**config.mk**
```make
export PLATFORM = asap7
export DESIGN_NAME = uart_rx
export DESIGN_NICKNAME = d
export VERILOG_FILES = /design/src/rtl/uart_pkg.sv /design/src/rtl/uart_rx_sync.sv /design/src/rtl/uart_rx.sv
export SDC_FILE = /design/constraint.sdc
export NUM_CORES = 1
export LEC_CHECK = 0
export ABC_AREA = 1
export CAP_MARGIN = 20
export CORE_MARGIN = 0.75
export CORE_UTILIZATION = 55
export CORNER = TC
export CTS_BUF_LIST = BUFx16f_ASAP7_75t_R
export DETAILED_ROUTE_END_ITERATION = 10
export DONT_BUFFER_PORTS = 1
export GPL_ROUTABILITY_DRIVEN = 0
export PLACE_DENSITY = 0.71
export RECOVER_POWER = 25
export SETUP_SLACK_MARGIN = 50.0
export SYNTH_ARGS = -nofsm -noshare
export SYNTH_HDL_FRONTEND = slang
export SYNTH_SLANG_ARGS = --single-unit
export TNS_END_PERCENT = 10
```
**constraint.sdc**
```tcl
# times in ps, capacitances in fF
create_clock -name sclk -period 290 [get_ports sclk]
set_input_delay 43.5 -clock sclk [delete_from_list [all_inputs] [get_ports sclk]]
set_output_delay 43.5 -clock sclk [all_outputs]
set_load 3 [all_outputs]
```
**src/rtl/uart_pkg.sv**
```systemverilog
// Shared constants for the UART receiver: default clocking, frame size
// and the receive FSM state encoding.
// Optional feature macro: UART_RX_PARITY_EN (adds one even-parity bit).
package uart_pkg;

    localparam int DEF_CLK_FREQ  = 50_000_000;
    localparam int DEF_BAUD_RATE = 9600;
    localparam int DATA_BITS     = 8;

`ifdef UART_RX_PARITY_EN
    localparam int FRAME_BITS    = 11;  // start + 8 data + parity + stop
`else
    localparam int FRAME_BITS    = 10;  // start + 8 data + stop
`endif

    // Receive FSM states
    localparam logic [2:0] ST_IDLE   = 3'd0;
    localparam logic [2:0] ST_START  = 3'd1;
    localparam logic [2:0] ST_DATA   = 3'd2;
`ifdef UART_RX_PARITY_EN
    localparam logic [2:0] ST_PARITY = 3'd3;
`endif
    localparam logic [2:0] ST_STOP   = 3'd4;

endpackage

```
**src/rtl/uart_rx_sync.sv**
```systemverilog
// Two-flop synchronizer for the asynchronous serial line. Both flops
// reset to 1 so an idle (high) line never looks like a start bit.
module uart_rx_sync (
    input  logic clk_i,
    input  logic rst_i,
    input  logic d_i,
    output logic q_o
);

    logic meta_q;
    logic sync_q;

    // Resample the raw line twice to settle metastability
    always_ff @(posedge clk_i or posedge rst_i) begin
        if (rst_i) begin
            meta_q <= 1'b1;
            sync_q <= 1'b1;
        end else begin
            meta_q <= d_i;
            sync_q <= meta_q;
        end
    end

    assign q_o = sync_q;

endmodule

```
**src/rtl/uart_rx.sv**
```systemverilog
// UART receiver: 8 data bits LSB first, 1 stop bit, mid-bit sampling.
// Optional feature macro: UART_RX_PARITY_EN (even parity bit after bit 7).
// uart_flag / rx_err are registered one-cycle pulses; uart_data only
// changes on the cycle uart_flag is high. dbg_state exposes the FSM state.
module uart_rx
    import uart_pkg::*;
#(
    parameter int CLK_FREQ  = DEF_CLK_FREQ,
    parameter int BAUD_RATE = DEF_BAUD_RATE
) (
    input  logic                 sclk,
    input  logic                 srst,
    input  logic                 rs232_rx,
    output logic                 uart_flag,
    output logic [DATA_BITS-1:0] uart_data,
    output logic                 rx_err,
    output logic [2:0]           dbg_state
);

    localparam int BIT_CYC  = CLK_FREQ / BAUD_RATE;
    localparam int HALF_CYC = BIT_CYC / 2;
    localparam int CNT_W    = $clog2(BIT_CYC);

    localparam logic [CNT_W-1:0] BIT_LAST  = CNT_W'(BIT_CYC - 1);
    localparam logic [CNT_W-1:0] HALF_LAST = CNT_W'(HALF_CYC - 1);

    logic                 rx_s;
    logic                 rx_d3_q;
    logic                 fall;

    logic [2:0]           state_q, state_d;
    logic [CNT_W-1:0]     cnt_q,   cnt_d;
    logic [2:0]           idx_q,   idx_d;
    logic [DATA_BITS-1:0] shift_q, shift_d;
    logic [DATA_BITS-1:0] data_q,  data_d;
    logic                 flag_q,  flag_d;
    logic                 err_q,   err_d;
    logic                 frame_ok;
`ifdef UART_RX_PARITY_EN
    logic                 par_q,   par_d;
`endif

    uart_rx_sync u_sync (
        .clk_i (sclk),
        .rst_i (srst),
        .d_i   (rs232_rx),
        .q_o   (rx_s)
    );

    // Third flop: delayed copy of the synchronized line for edge detect
    always_ff @(posedge sclk or posedge srst) begin
        if (srst) rx_d3_q <= 1'b1;
        else      rx_d3_q <= rx_s;
    end

    assign fall = rx_d3_q & ~rx_s;

    // A frame is accepted only with a high stop bit (and matching parity)
`ifdef UART_RX_PARITY_EN
    assign frame_ok = rx_s & (par_q == (^shift_q));
`else
    assign frame_ok = rx_s;
`endif

    // Next-state logic for the receive FSM, bit counter and shift register
    always_comb begin
        state_d = state_q;
        cnt_d   = cnt_q;
        idx_d   = idx_q;
        shift_d = shift_q;
        data_d  = data_q;
        flag_d  = 1'b0;
        err_d   = 1'b0;
`ifdef UART_RX_PARITY_EN
        par_d   = par_q;
`endif
        case (state_q)
            ST_IDLE: begin
                cnt_d = '0;
                idx_d = 3'd0;
                if (fall) state_d = ST_START;
            end
            ST_START: begin
                // Re-check the line at mid start bit; a high line was a glitch
                if (cnt_q == HALF_LAST) begin
                    cnt_d   = '0;
                    state_d = rx_s ? ST_IDLE : ST_DATA;
                end else begin
                    cnt_d = cnt_q + CNT_W'(1);
                end
            end
            ST_DATA: begin
                if (cnt_q == BIT_LAST) begin
                    cnt_d   = '0;
                    shift_d = {rx_s, shift_q[DATA_BITS-1:1]};
                    idx_d   = idx_q + 3'd1;
                    if (idx_q == 3'd7) begin
`ifdef UART_RX_PARITY_EN
                        state_d = ST_PARITY;
`else
                        state_d = ST_STOP;
`endif
                    end
                end else begin
                    cnt_d = cnt_q + CNT_W'(1);
                end
            end
`ifdef UART_RX_PARITY_EN
            ST_PARITY: begin
                if (cnt_q == BIT_LAST) begin
                    cnt_d   = '0;
                    par_d   = rx_s;
                    state_d = ST_STOP;
                end else begin
                    cnt_d = cnt_q + CNT_W'(1);
                end
            end
`endif
            ST_STOP: begin
                // Leaving at mid stop bit lets a back-to-back start bit be seen
                if (cnt_q == BIT_LAST) begin
                    cnt_d   = '0;
                    state_d = ST_IDLE;
                    flag_d  = frame_ok;
                    err_d   = ~frame_ok;
                    if (frame_ok) data_d = shift_q;
                end else begin
                    cnt_d = cnt_q + CNT_W'(1);
                end
            end
            default: begin
                state_d = ST_IDLE;
                cnt_d   = '0;
            end
        endcase
    end

    // State and output registers; reset aborts any frame in progress
    always_ff @(posedge sclk or posedge srst) begin
        if (srst) begin
            state_q <= ST_IDLE;
            cnt_q   <= '0;
            idx_q   <= 3'd0;
            shift_q <= '0;
            data_q  <= '0;
            flag_q  <= 1'b0;
            err_q   <= 1'b0;
`ifdef UART_RX_PARITY_EN
            par_q   <= 1'b0;
`endif
        end else begin
            state_q <= state_d;
            cnt_q   <= cnt_d;
            idx_q   <= idx_d;
            shift_q <= shift_d;
            data_q  <= data_d;
            flag_q  <= flag_d;
            err_q   <= err_d;
`ifdef UART_RX_PARITY_EN
            par_q   <= par_d;
`endif
        end
    end

    assign uart_flag = flag_q;
    assign uart_data = data_q;
    assign rx_err    = err_q;
    assign dbg_state = state_q;

endmodule

```
**asap7_excerpts/config.mk**
```make
# Some lines of asap7/config.mk
# The design's config.mk overrides what is set with ?=.
export DONT_USE_CELLS          = *x1p*_ASAP7* *xp*_ASAP7*
export DONT_USE_CELLS          += SDF* ICG*
export IO_PLACER_H             ?= M4
export IO_PLACER_V             ?= M5
export MIN_ROUTING_LAYER       ?= M2
export MIN_CLK_ROUTING_LAYER   ?= M4
export MAX_ROUTING_LAYER       ?= M7
```
**asap7_excerpts/tech.lef**
```lef
# Some lines of asap7/lef/asap7_tech_1x_201209.lef
LAYER M2
  TYPE ROUTING ;
  DIRECTION HORIZONTAL ;
  WIDTH 0.018 ;
  PITCH 0.045 0.036 ;
END M2
LAYER M3
  TYPE ROUTING ;
  DIRECTION VERTICAL ;
  PITCH 0.036 ;
  WIDTH 0.018 ;
END M3
LAYER M4
  TYPE ROUTING ;
  DIRECTION HORIZONTAL ;
  PITCH 0.048 ;
  WIDTH 0.024 ;
END M4
LAYER M5
  TYPE ROUTING ;
  DIRECTION VERTICAL ;
  PITCH 0.048 ;
  WIDTH 0.024 ;
END M5
LAYER M6
  TYPE ROUTING ;
  DIRECTION HORIZONTAL ;
  PITCH 0.064 ;
  WIDTH 0.032 ;
END M6
LAYER M7
  TYPE ROUTING ;
  DIRECTION VERTICAL ;
  PITCH 0.064 ;
  WIDTH 0.032 ;
  TYPE ROUTING ;
  DIRECTION VERTICAL ;
END M7
# Some lines of asap7/lef/asap7sc7p5t_28_R_1x_220121a.lef
SITE asap7sc7p5t
  CLASS CORE ;
  SIZE 0.054 BY 0.270 ;
END asap7sc7p5t
```
**asap7_excerpts/setRC.tcl**
```tcl
# Some lines of asap7/setRC.tcl
# kohm/um and fF/um, for estimates until the routed wires are extracted.
set_layer_rc -layer M2 -resistance 4.62311E-02 -capacitance 1.84542E-01
set_layer_rc -layer M3 -resistance 3.63251E-02 -capacitance 1.53955E-01
set_layer_rc -layer M4 -resistance 2.03083E-02 -capacitance 1.89434E-01
set_layer_rc -layer M5 -resistance 1.93005E-02 -capacitance 1.71593E-01
set_layer_rc -layer M6 -resistance 1.18619E-02 -capacitance 1.76146E-01
set_layer_rc -layer M7 -resistance 1.25311E-02 -capacitance 1.47030E-01
set_wire_rc -signal -resistance 3.23151E-02 -capacitance 1.73323E-01
set_wire_rc -clock -resistance 5.13971E-02 -capacitance 1.44549E-01
```
**asap7_excerpts/cells.lib**
```liberty
/* Parts of the Liberty data used for synthesis and timing (excerpt, values as in the source). It
   holds, for a selection of cell families, the type with the most total area after synthesis of the
   first run. Some cells of the worst setup path after layout of the first run are included. Delay
   tables are given for some arcs of that path. The other tables are samples, cut to their first
   index points. All files have the units and conditions of the first. Everything else is left out.
   */
/* asap7/lib/NLDM/asap7sc7p5t_SEQ_RVT_TT_nldm_220123.lib */
library (asap7sc7p5t_SEQ_RVT_TT_nldm_220123) {
  delay_model : table_lookup;
  capacitive_load_unit (1,ff);
  leakage_power_unit : "1pW";
  time_unit : "1ps";
  voltage_unit : "1V";
  nom_temperature : 25;
  nom_voltage : 0.7;
  operating_conditions (PVT_0P7V_25C) {
    process : 1;
    temperature : 25;
    voltage : 0.7;
  }
  power_lut_template (passive_power_template_7x1) {
    variable_1 : input_transition_time;
  }
  cell (DFFASRHQNx1_ASAP7_75t_R) {
    area : 0.37908;
    leakage_power () {
      value : 288.555;
    }
    pin (QN) {
      direction : output;
      function : "IQN";
    }
    pin (CLK) {
      direction : input;
      capacitance : 0.462899;
      internal_power () {
        when : "(!D * !RESETN * !SETN * !QN)";
        rise_power (passive_power_template_7x1) {
          index_1 ("5, 10");
          values ( \
            "0.267014, 0.264108" \
          );
        }
      }
    }
    pin (D) {
      direction : input;
      capacitance : 0.561679;
    }
    pin (RESETN) {
      direction : input;
      capacitance : 0.73979;
    }
    pin (SETN) {
      direction : input;
      capacitance : 1.07945;
    }
    ff (IQN,IQNN) {
      clear : "!SETN";
      clocked_on : "CLK";
      next_state : "!D";
      preset : "!RESETN";
    }
  }
}
/* asap7/lib/NLDM/asap7sc7p5t_SIMPLE_RVT_TT_nldm_211120.lib.gz */
library (asap7sc7p5t_SIMPLE_RVT_TT_nldm_211120) {
  lu_table_template (delay_template_7x7_x1) {
    variable_1 : input_net_transition;
    variable_2 : total_output_net_capacitance;
  }
  cell (NAND2x1_ASAP7_75t_R) {
    area : 0.08748;
    leakage_power () {
      value : 91.2355;
    }
    pin (Y) {
      direction : output;
      function : "(!A) + (!B)";
    }
    pin (A) {
      direction : input;
      capacitance : 0.990183;
    }
    pin (B) {
      direction : input;
      capacitance : 0.990331;
    }
  }
  cell (NAND2x2_ASAP7_75t_R) {
    area : 0.1458;
    pin (Y) {
      direction : output;
      function : "(!A) + (!B)";
      timing () {
        related_pin : "A";
        timing_sense : negative_unate;
        timing_type : combinational;
        cell_rise (delay_template_7x7_x1) {
          index_1 ("5, 10, 20, 40, 80, 160, 320");
          index_2 ("1.44, 2.88, 5.76, 11.52, 23.04, 46.08, 92.16");
          values ( \
            "10.308, 13.3441, 19.0595, 30.568, 53.4593, 99.1586, 190.513", \
            "12.0015, 14.9962, 20.89, 32.3737, 55.2773, 100.898, 192.259", \
            "15.6461, 18.69, 24.5359, 36.0475, 58.9927, 104.532, 195.885", \
            "21.1904, 25.2834, 32.0861, 43.7188, 66.3631, 112.205, 203.298", \
            "28.903, 34.6813, 43.8463, 58.3173, 81.7271, 126.992, 217.873", \
            "40.2223, 47.9293, 60.3941, 80.5302, 110.895, 157.637, 248.58", \
            "56.9282, 67.1518, 84.3181, 111.403, 153.341, 214.891, 310.729" \
          );
        }
      }
    }
    pin (A) {
      direction : input;
      capacitance : 1.92205;
    }
    pin (B) {
      direction : input;
      capacitance : 2.03952;
    }
  }
  cell (NOR2x1_ASAP7_75t_R) {
    area : 0.08748;
    leakage_power () {
      value : 82.0628;
    }
    pin (Y) {
      direction : output;
      function : "(!A * !B)";
      timing () {
        related_pin : "B";
        timing_sense : negative_unate;
        timing_type : combinational;
        cell_rise (delay_template_7x7_x1) {
          index_1 ("5, 10, 20, 40, 80, 160, 320");
          index_2 ("0.72, 1.44, 2.88, 5.76, 11.52, 23.04, 46.08");
          values ( \
            "8.21993, 11.1629, 16.8677, 28.0452, 50.4656, 95.2178, 184.709", \
            "9.71345, 12.7294, 18.3724, 29.6078, 52.0548, 96.8005, 186.4", \
            "12.2779, 15.8252, 21.623, 32.8967, 55.2697, 99.886, 189.438", \
            "15.6756, 20.4139, 27.8606, 39.4473, 61.8779, 106.531, 195.971", \
            "19.9003, 26.358, 36.3008, 51.8688, 75.5422, 120.47, 208.914", \
            "25.2662, 33.8815, 47.4124, 68.0857, 99.8104, 147.629, 237.408", \
            "31.9081, 43.0836, 61.2083, 89.1961, 132.093, 195.567, 292.277" \
          );
        }
      }
    }
    pin (A) {
      direction : input;
      capacitance : 1.00136;
    }
    pin (B) {
      direction : input;
      capacitance : 1.01718;
    }
  }
}
```
== Use of the excerpt's cells after synthesis of the first run ==
{| class="wikitable"
|+ Instances and area
! cell !! number !! area of all instances (sq um)
|-
| DFFASRHQNx1 || 40 || 15.163
|-
| NAND2x1 || 39 || 3.412
|-
| NOR2x1 || 31 || 2.712
|-
| NAND2x2 || 6 || 0.875
|-
| types not in the excerpt (25) || 127 || 12.072
|-
| all cells || 243 || 34.234
|}

== Worst setup path after layout of the first run, arc by arc ==
With extracted wires. A load is pins plus wire; the timer also models wire resistance, so a delay can differ from the table's value at that load.

* Path type: register -> register
* Launch clock arrival: 39.1 ps

{| class="wikitable"
|+ Arc by arc
! cell !! arc !! edges !! wire delay to the input (ps) !! slew at the input (ps) !! output load (fF) !! cell delay (ps) !! arrival at the output (ps)
|-
| DFFASRHQNx1 || CLK->QN || rise->rise || 0.0 || 10.3 || 4.77 || 75.8 || 114.9
|-
| NAND2x1 || A->Y || rise->fall || 0.5 || 57.6 || 1.09 || 16.4 || 131.8
|-
| NOR2x1 || B->Y || fall->rise || 0.1 || 17.9 || 4.23 || 26.0 || 157.9
|-
| NOR2x1 || B->Y || rise->fall || 0.4 || 46.1 || 1.66 || 21.5 || 179.8
|-
| AOI21x1 || B->Y || fall->rise || 0.2 || 22.9 || 3.33 || 26.1 || 206.2
|-
| INVx4 || A->Y || rise->fall || 0.5 || 37.5 || 3.76 || 13.6 || 220.2
|-
| NAND2x2 || A->Y || fall->rise || 0.3 || 15.6 || 6.61 || 24.1 || 244.6
|-
| INVx6 || A->Y || rise->fall || 1.2 || 39.3 || 6.68 || 15.0 || 260.7
|-
| AOI21x1 || B->Y || fall->rise || 0.8 || 17.8 || 0.66 || 13.9 || 275.4
|}

* Arrival: 275.5 ps
* Data required time: 310.4 ps
* Setup slack: 35.0 ps

==> results of run 1 <==
[sequential cells by signal, summed over array words and instances, names as in the netlist]
name / flops
rx_err: 1
cnt_q: 13
u_sync.q_o: 1
shift_q: 8
uart_flag: 1
dbg_state: 3
rx_d3_q: 1
u_sync.meta_q: 1
uart_data: 8
idx_q: 3
[Yosys cell counts, types with 3 or more instances]
| cell type | number | area, um2 |
|---|---|---|
| NOR2x2 | 5 | 0.729 |
| DFFASRHQNx1 | 40 | 15.2 |
| AND2x2 | 12 | 1.05 |
| BUFx6f | 3 | 0.437 |
| NAND3x1 | 5 | 0.802 |
| AOI21x1 | 4 | 0.467 |
| OAI21x1 | 17 | 1.98 |
| NAND2x2 | 6 | 0.875 |
| INVx1 | 38 | 1.66 |
| NAND2x1 | 39 | 3.41 |
| XOR2x2 | 8 | 1.28 |
| NOR2x1 | 31 | 2.71 |
| AO21x1 | 9 | 0.787 |
| AND3x1 | 5 | 0.437 |
[cell type report]
type,count,area (um2),area share
clock buffers,5,1.60,0.0385
multi-input cells,153,16.3,0.392
flip-flops and latches,40,15.2,0.364
repair buffers,31,2.77,0.0665
well taps,56,1.63,0.0392
tie cells,40,1.75,0.0420
inverters,44,2.20,0.0528
clock inverters,3,0.219,0.00525
[power by group through the flow]
| stage | Combinational [uW] | Clock [uW] | Sequential (uW) |
|---|---|---|---|
| finish | 161 | 190 | 127 |
| global placement | 140 | 0 | 130 |
| global route | 170 | 198 | 128 |
| detailed placement | 140 | 0 | 130 |
| CTS | 162 | 193 | 127 |
| floorplan | 122 | 0 | 129 |
[what timing repair did]
item | CTS | global route
endpoints found under the hold margin | 1 | 0
hold buffers | 1 | 0
cloned | 2 | 0
resized for setup | 7 | 0
setup buffers | 14 | 0
setup endpoints to repair | 35 | 35
pin swaps | 6 | 0
[cells in the final DEF, fill, tap and decap left out, types with 3 or more instances in the layout]
| cell type | n |
|---|---|
| NAND2x1 | 39 |
| NAND2x2 | 7 |
| BUFx16f | 5 |
| NOR2x2 | 7 |
| AND2x2 | 12 |
| NAND3x1 | 5 |
| XOR2x2 | 8 |
| AO21x1 | 9 |
| BUFx3 | 25 |
| NOR2x1 | 29 |
| AND3x1 | 4 |
| OAI21x1 | 17 |
| TIEHIx1 | 40 |
| AOI21x1 | 4 |
| INVx2 | 3 |
| INVx1 | 37 |
| DFFASRHQNx1 | 40 |
| INVx4 | 3 |
| BUFx2 | 4 |
[through the flow]
step / hold slack (ps) / utilization
2_1_floorplan: 33.1 / -
3_3_place_gp: 33.2 / 0.644
3_5_place_dp: 33.2 / 0.644
4_1_cts: 4.90 / 0.706
5_1_grt: 5.02 / 0.704
6_report: 5.40 / 0.704
[layer usage]
metal,track usage,vias to the layer above,share of wire
M1,-,834,-
M2,0.169,1150,0.38
M3,0.163,48,0.54
M4,0.0242,15,0.048
M5,0.0254,0,0.026
M6,0,0,0
M7,0,-,0
[cells by family (layout without fill, tap and decap cells)]
family	count (synthesis)	count (layout)	share of synthesized area
AND/OR/NAND/NOR	112	113	0.329
buffers and inverters	50	83	0.0890
flip-flops	40	40	0.443
AO/OA/AOI/OAI	32	32	0.101
XOR/XNOR	8	8	0.0375
other	1	40	0.00128
[how the worst max path moves through the flow]
stage,startpoint,to,slack [ps],cells after the start
floorplan,dbg_state[2]$_DFFE_PP0P_,cnt_q[12]$_DFF_PP0_,27,8
global placement,cnt_q[3]$_DFF_PP0_,uart_data[5]$_DFFE_PP0P_,14,8
detailed placement,cnt_q[3]$_DFF_PP0_,uart_data[2]$_DFFE_PP0P_,13,8
CTS,dbg_state[2]$_DFFE_PP0P_,cnt_q[12]$_DFF_PP0_,37,8
global route,dbg_state[2]$_DFFE_PP0P_,cnt_q[12]$_DFF_PP0_,27,8
finish,dbg_state[2]$_DFFE_PP0P_,cnt_q[12]$_DFF_PP0_,35,8
==> impl_results.md, run 1 <==
- Filler cells: 313
- Clock share of power: 0.397
- Fin. Hold Viols: 0
- WHS Endpoint: u_sync.meta_q$_DFF_PP1_
- Maxcap violations: 0
- Share of layout cells above drive strength 1: 0.282
- Least-Margin Pin Slew: 148 ps
- Asr flop ratio synth: 1.00
- Reg2reg path depth: 8
- Seq/Total Area, Yosys: 0.443
- Fin cells: 372
- CTS tree: done
- Die W: 9.39 um
- Finished Cell Area: 41.7 um2
- Crit path DAT: 275 ps
- Capturing point of the worst reg2reg path: cnt_q[12]$_DFF_PP0_
- HP Class: in -> reg
- Rows: 28
- Final worst slack: 35.0 ps
- Max_slew headroom: 0.539
- Setup TNS: 0 ps
- DRT Pass-1 Iters: 2
- Syn Inst Count: 243
- HPWL Detailed: 373 um
- Final number of setup-violating endpoints: 0
- Total power: 478 uW
- Sw Share: 0.370
- Area Growth Syn to Fin: 21.8%
- Hold path depth: 1
- Flop-to-flop setup slack: 35 ps
- Reg-to-Reg Start: dbg_state[2]$_DFFE_PP0P_
- Power per cell area: 11500 mW/mm2
- Hold_sp: rs232_rx
- Cells after DPL: 347
- M3 wire length: 268 um
- Pint: 301 uW
- Mapped Area: 34.2 um2
- Wire length on M4: 24 um
- Die Area: 88.2 um2
- Psw: 177 uW
- Worst path cell trace: NAND2x1 -> NOR2x1 -> NOR2x1 -> AOI21x1 -> INVx4 -> NAND2x2 -> INVx6 -> AOI21x1
- Final antenna-violating net count: 0
- ANT cells: 0
- WL M2: 191 um
- All-Layer GR Usage: 0.0783
- Initial drt markers: 10
- # nets final: 318
- Ys flop type: DFFASRHQNx1
- Placed Area: 38.1 um2
- Worst path max stage delay: 76 ps
- Fin. max-slew vios: 0
- Flops & latches, synth: 40
- I/O Pins: 16
- Post-Route Skew: 2.79 ps
- Clock Sinks: 40
- Clock transition at path regs: 11 ps
- Gate power share: 0.337
- Critical Path End Type: flip-flop
- DRC: 0
- Slowest stage cell, crit path: DFFASRHQNx1
- Leak: 0.0331 uW
- Post-Syn Area per Cell: 0.141 um2
- Total Routed Length: 497 um
- Critical Path Fanout Max: 5
- Dpl ws: 12.8 ps
- Via/cell ratio: 5.50
- Min cycle time layout: 255 ps
- Seq pwr share: 0.266
- Via count: 2047
- Largest net degree at the start of global routing: 19
- Cell variety after synth: 29
- RSZ-0062 raised after global routing: true
- Outcome: completed
- Max clock buf depth: 2
- Die Y: 9.39 um
- Core ar.: 59.2 um2
- Critical path class: reg -> reg
- Max VDD drop: 3.43 mV
- Worst path bufs/invs: 2
- Vias in the first global route: 2021
- CTS H-tree lvls: 2
- Cts bufs inserted: 5
- Crit path launch type: flip-flop
- Starting Density: 0.578
- Yosys Warn Count: 1
- Crit-path leading delay family: simple AND/OR/NAND/NOR gates
- GRT overflow: 0
- WL per Instance: 1.34 um
- Period utilization: 0.879
- CTS Root Buffer Type: BUFx16f
- Max Fclk: 3920 MHz
- First-pass GRT wire length: 872 um
- WP data required: 310 ps
- Skew-Pair Late Insertion Delay: 41 ps
- # port buffers: 0
(Power assumes the default switching activity.)
==> run 2: changes to the inputs <==
--- a/config.mk
+++ b/config.mk
@@ -7,6 +7,7 @@
 export LEC_CHECK = 0
 export ABC_AREA = 1
 export CAP_MARGIN = 20
+export CORE_ASPECT_RATIO = 1.4
 export CORE_MARGIN = 0.75
 export CORE_UTILIZATION = 55
 export CORNER = TC
==> run 2 against run 1 <==
Clock skew rose by 0.80 ps. Fmax fell by 1.8%. Wire length fell by 1.4%. Non-clock buffer count fell by 6. Sequential share of layout area rose by 0.36 points. Clock power fell by 2%. Combinational power fell by 7%. Total power fell by 3.0%. Utilization fell by 2.7 points. Clock-buffer cell count did not move. Critical endpoint unchanged.
==> impl_results.md, run 2 (synthesis gave the netlist of run 1 again) <==
- Crit path DAT: 279 ps
- WP data required: 309 ps
- Most frequent cells in the layout: NAND2x1 (40), DFFASRHQNx1 (40), TIEHIx1 (40)
- Area Growth Syn to Fin: 20.6%
- Least-Margin Pin Slew: 110 ps
- Via count: 2014
- DRT Pass-1 Iters: 2
- Filler cells: 358
- CTS H-tree lvls: 2
- Vias in the first global route: 1984
- WL M2: 170 um
- Capturing point of the worst reg2reg path: cnt_q[12]$_DFF_PP0_
- Setup TNS: 0 ps
- Starting Density: 0.561
- Core ar.: 61.0 um2
- RSZ-0062 raised after global routing: true
- Max Fclk: 3850 MHz
- Reg-to-Reg Start: cnt_q[4]$_DFF_PP0_
- Worst path max stage delay: 77 ps
- Critical path class: reg -> reg
- Period utilization: 0.895
- Final number of setup-violating endpoints: 0
- WL per Instance: 1.30 um
- Max_slew headroom: 0.656
- Largest register FFs: 13
- Fin. max-slew vios: 0
- GRT overflow: 0
- Die Y: 10.8 um
- Clock transition at path regs: 11 ps
- Reg with most FFs: cnt_q
- Cells after DPL: 360
- I/O Pins: 16
- First-pass GRT wire length: 864 um
- ANT cells: 0
- # nets final: 312
- Flop-to-flop setup slack: 30 ps
- WP depth: 7
- Critical Path Fanout Max: 5
- Maxcap violations: 0
- Crit path launch type: flip-flop
- Largest net degree at the start of global routing: 17
- HP Class: in -> reg
- DRC: 0
- Die Area: 88.5 um2
- Cts bufs inserted: 5
- Die W: 8.17 um
- HPWL Detailed: 377 um
- Hold path depth: 1
- Clock Sinks: 40
- Skew-Pair Late Insertion Delay: 41 ps
- Hold_sp: rs232_rx
- Reg2reg path depth: 7
- Power per cell area: 11200 mW/mm2
- Final antenna-violating net count: 0
- CTS tree: done
- M3 wire length: 284 um
- Min cycle time layout: 260 ps
- Critical Path End Type: flip-flop
- Initial drt markers: 21
- Wire length on M4: 25 um
- Via/cell ratio: 5.33
- Fin. Hold Viols: 0
- Worst path bufs/invs: 2
- Max VDD drop: 4.68 mV
- Leak: 0.0317 uW
- Post-Route Skew: 3.59 ps
- Max clock buf depth: 2
- Rows: 34
- Crit-path leading delay family: flip-flops
- Total Routed Length: 490 um
- Fin cells: 378
- Outcome: completed
- Slowest stage cell, crit path: DFFASRHQNx1
- All-Layer GR Usage: 0.0749
- Worst path cell trace: BUFx3 -> AND3x1 -> NAND2x1 -> OAI21x1 -> NAND2x2 -> INVx6 -> AOI21x1
- CTS Root Buffer Type: BUFx16f
- Share of layout cells above drive strength 1: 0.258
- # port buffers: 0
- WHS Endpoint: u_sync.meta_q$_DFF_PP1_
## run 2: worst max-delay path by stage
stage                              from                endpoint
5_1_grt        dbg_state[2]$_DFFE_PP0P_  shift_q[3]$_DFFE_PP0P_
4_1_cts        dbg_state[2]$_DFFE_PP0P_  shift_q[0]$_DFFE_PP0P_
2_1_floorplan  dbg_state[2]$_DFFE_PP0P_     cnt_q[12]$_DFF_PP0_
3_5_place_dp         cnt_q[3]$_DFF_PP0_  shift_q[0]$_DFFE_PP0P_
3_3_place_gp         cnt_q[3]$_DFF_PP0_  shift_q[0]$_DFFE_PP0P_
6_report             cnt_q[4]$_DFF_PP0_     cnt_q[12]$_DFF_PP0_
## run 2: routing by layer
| metal | global-route usage | part of all wire |
|---|---|---|
| M2 | 0.146 | 0.35 |
| M3 | 0.176 | 0.58 |
| M4 | 0.0191 | 0.051 |
| M5 | 0.0198 | 0.018 |
| M6 | 0 | 0 |
| M7 | 0 | 0 |
## run 2: report_power, final
group	switching [uW]	leakage, uW	total, uW	internal [uW]
combinational	94.4	0.0232	150	55.2
clock	64.4	0.00271	186	121
sequential	13.0	0.00583	128	115
total	172	0.0317	464	292
## run 2: area by class of cell
type | instances | area (um2) | share of cell area
sequential | 40 | 15.2 | 0.367
timing repair buffer | 25 | 2.25 | 0.0544
tie | 40 | 1.75 | 0.0424
multi-input combinational | 153 | 16.2 | 0.392
inverter | 44 | 2.19 | 0.0530
tap | 68 | 1.98 | 0.0480
clock buffer | 5 | 1.60 | 0.0389
clock inverter | 3 | 0.175 | 0.00424
## run 2: what timing repair did
action,CTS,global route
hold buffers,1,0
gates cloned,2,0
endpoints found under the setup margin,35,35
setup buffers,7,0
pin swaps,4,0
endpoints found under the hold margin,1,0
resized for setup,3,0
## run 2: through the flow
stage | util | hold slack, ps | setup slack, ps | instance area (um2) | total power [uW]
finish | 0.677 | 5.11 | 30.4 | 41.3 | 464
CTS | 0.677 | 4.66 | 31.1 | 41.3 | 467
detailed placement | 0.632 | 33.2 | 12.0 | 38.5 | 271
floorplan | - | 33.1 | 26.8 | 35.9 | 251
global route | 0.677 | 3.55 | 19.1 | 41.3 | 481
global placement | 0.632 | 33.2 | 18.0 | 38.5 | 269
==> run 3: changes to the inputs <==
--- a/config.mk
+++ b/config.mk
@@ -6,16 +6,16 @@
 export NUM_CORES = 1
 export LEC_CHECK = 0
 export ABC_AREA = 1
+export BUFFER_PORTS_ARGS = -buffer_cell BUFx4_ASAP7_75t_R
 export CAP_MARGIN = 20
 export CORE_ASPECT_RATIO = 1.4
 export CORE_MARGIN = 0.75
 export CORE_UTILIZATION = 55
 export CORNER = TC
-export CTS_BUF_LIST = BUFx16f_ASAP7_75t_R
+export CTS_BUF_LIST = BUFx4_ASAP7_75t_R BUFx8_ASAP7_75t_R
 export DETAILED_ROUTE_END_ITERATION = 10
-export DONT_BUFFER_PORTS = 1
 export GPL_ROUTABILITY_DRIVEN = 0
-export PLACE_DENSITY = 0.71
+export PLACE_DENSITY = 0.73
 export RECOVER_POWER = 25
 export SETUP_SLACK_MARGIN = 50.0
 export SYNTH_ARGS = -nofsm -noshare
==> run 3 against run 2 <==
Worst hold slack improved by 4.9 ps. Final cell count increased by 4.0%. Sequential power about the same. Non-clock buffer count increased by 15. Sequential share of layout area decreased by 0.50 points. Final area increased by 1.4%. Via count increased by 4.0%. Critical path depth unchanged. Combinational power increased by 6%. Setup slack improved by 1.8 ps. Wire length decreased by 0.61%. Critical path type unchanged. Largest cell class unchanged. Highest routed layer unchanged.
==> impl_results.md, run 3 (synthesis gave the netlist of run 1 again) <==
- CTS Root Buffer Type: BUFx4
- Final antenna-violating net count: 0
- First-pass GRT wire length: 857 um
- Fin. Hold Viols: 0
- RSZ-0062 raised after global routing: true
- Min cycle time layout: 258 ps
- Die Area: 88.5 um2
- Critical Path Fanout Max: 12
- All-Layer GR Usage: 0.0744
- Power per cell area: 9020 mW/mm2
- Cts bufs inserted: 5
- Clock transition at path regs: 23 ps
- Total power: 377 uW
- Core ar.: 61.0 um2
- Area Growth Syn to Fin: 22.2%
- Core Util, Final: 0.686
- Largest net degree at the start of global routing: 22
- Outcome: completed
- Starting Density: 0.561
- WL per Instance: 1.24 um
- # nets final: 327
- Hold_sp: rs232_rx
- Filler cells: 353
- Die Y: 10.8 um
- Vias in the first global route: 1975
- Max VDD drop: 2.93 mV
- Clock Sinks: 40
- Die W: 8.17 um
- Max clock buf depth: 2
- Reg with most FFs: cnt_q
- Crit path DAT: 297 ps
- I/O Pins: 16
- Max_slew headroom: 0.613
- Crit path launch type: flip-flop
- Via/cell ratio: 5.33
- Most frequent cells in the layout: DFFASRHQNx1 (40), TIEHIx1 (40), NAND2x1 (39)
- GRT overflow: 0
- DRT Pass-1 Iters: 2
- Rows: 34
- Largest register FFs: 13
- Crit path from: dbg_state[2]$_DFFE_PP0P_
- Fin. max-slew vios: 0
- Cells after DPL: 374
- Multi-input gate area: 16.3 um2
- Reg-to-Reg Start: dbg_state[2]$_DFFE_PP0P_
- Least-Margin Pin Slew: 124 ps
- Final number of setup-violating endpoints: 0
- Initial drt markers: 4
- ANT cells: 0
- DRC: 0
- CTS H-tree lvls: 2
- Period utilization: 0.889
- Skew-Pair Late Insertion Delay: 56 ps
- Fin cells: 393
- HPWL Detailed: 374 um
- Leak: 0.0330 uW
- Post-Route Skew: 3.12 ps
- Maxcap violations: 0
- Via count: 2095
- Max Fclk: 3880 MHz
- Setup TNS: 0 ps
- Register Area: 15.2 um2
- WP data required: 329 ps
- CTS tree: done
- # port buffers: 15
- Share of layout cells above drive strength 1: 0.295
- Critical Path End Type: flip-flop
- Critical path class: reg -> reg
- Total Routed Length: 487 um
- HP Class: in -> reg
==> run 3: cell types whose count changed in the layout (fill, tap and decap cells not counted), sizes merged <==
| cell | delta |
|---|---|
| BUF | +16 |
| INV | -1 |
==> run 3: final cells by class <==
class	count	area share
sequential	40	0.362
tie	40	0.0418
timing repair buffer	40	0.0892
clock inverter	2	0.00314
inverter	44	0.0523
multi-input combinational	153	0.389
tap	68	0.0474
clock buffer	6	0.0146
==> run 3: worst paths after layout <==
| kind | end | slack [ps] | depth (start not counted) |
|---|---|---|---|
| hold / removal | u_sync.meta_q$_DFF_PP1_ | 10 | 2 |
| max in group asynchronous | cnt_q[12]$_DFF_PP0_ | 165 | 3 |
| min in group asynchronous | dbg_state[0]$_DFFE_PP0P_ | 20 | 2 |
| setup / recovery | shift_q[4]$_DFFE_PP0P_ | 32 | 7 |
| setup reg to reg | shift_q[4]$_DFFE_PP0P_ | 32 | 7 |
| hold reg to reg | u_sync.q_o$_DFF_PP1_ | 47 | 1 |
==> run 3: per-stage QoR <==
stage	setup slack [ps]	area (um2)	hold slack (ps)
final	32.1	41.8	10.0
after global routing	22.6	41.8	7.94
after CTS	31.8	41.9	10.0
after detailed placement	15.4	40.0	47.9
after global placement	18.9	40.0	47.2
after floorplan	26.8	35.9	33.1
==> run 3: where the power goes <==
group / switching [uW] / total (uW) / internal (uW)
registers: 12.9 / 127 / 114
logic: 96.5 / 159 / 62.0
clock network: 52.5 / 92.1 / 39.6
==> run 3: critical path, cell delays in order, from the launching register on <==
cell and delay [ps]:
DFFASRHQNx1 81, NAND2x1 22, NOR2x1 23, INVx1 28
NOR2x2 26, BUFx6f 29, NOR2x1 12, AO21x1 17
==> run 3: metal layers <==
layer | wire length [um] | track usage
M5 | 12 | 0.0232
M3 | 278 | 0.166
M6 | 0 | 0
M7 | 0 | 0
M2 | 175 | 0.152
M4 | 20 | 0.0191
==> run 3: timing repair <==
action / CTS / global route
pin swaps: 3 / 0
hold buffers: 1 / 0
setup endpoints to repair: 35 / 35
gates cloned: 1 / 0
hold endpoints to repair: 1 / 0
gates resized for setup: 5 / 0
setup buffers: 9 / 0
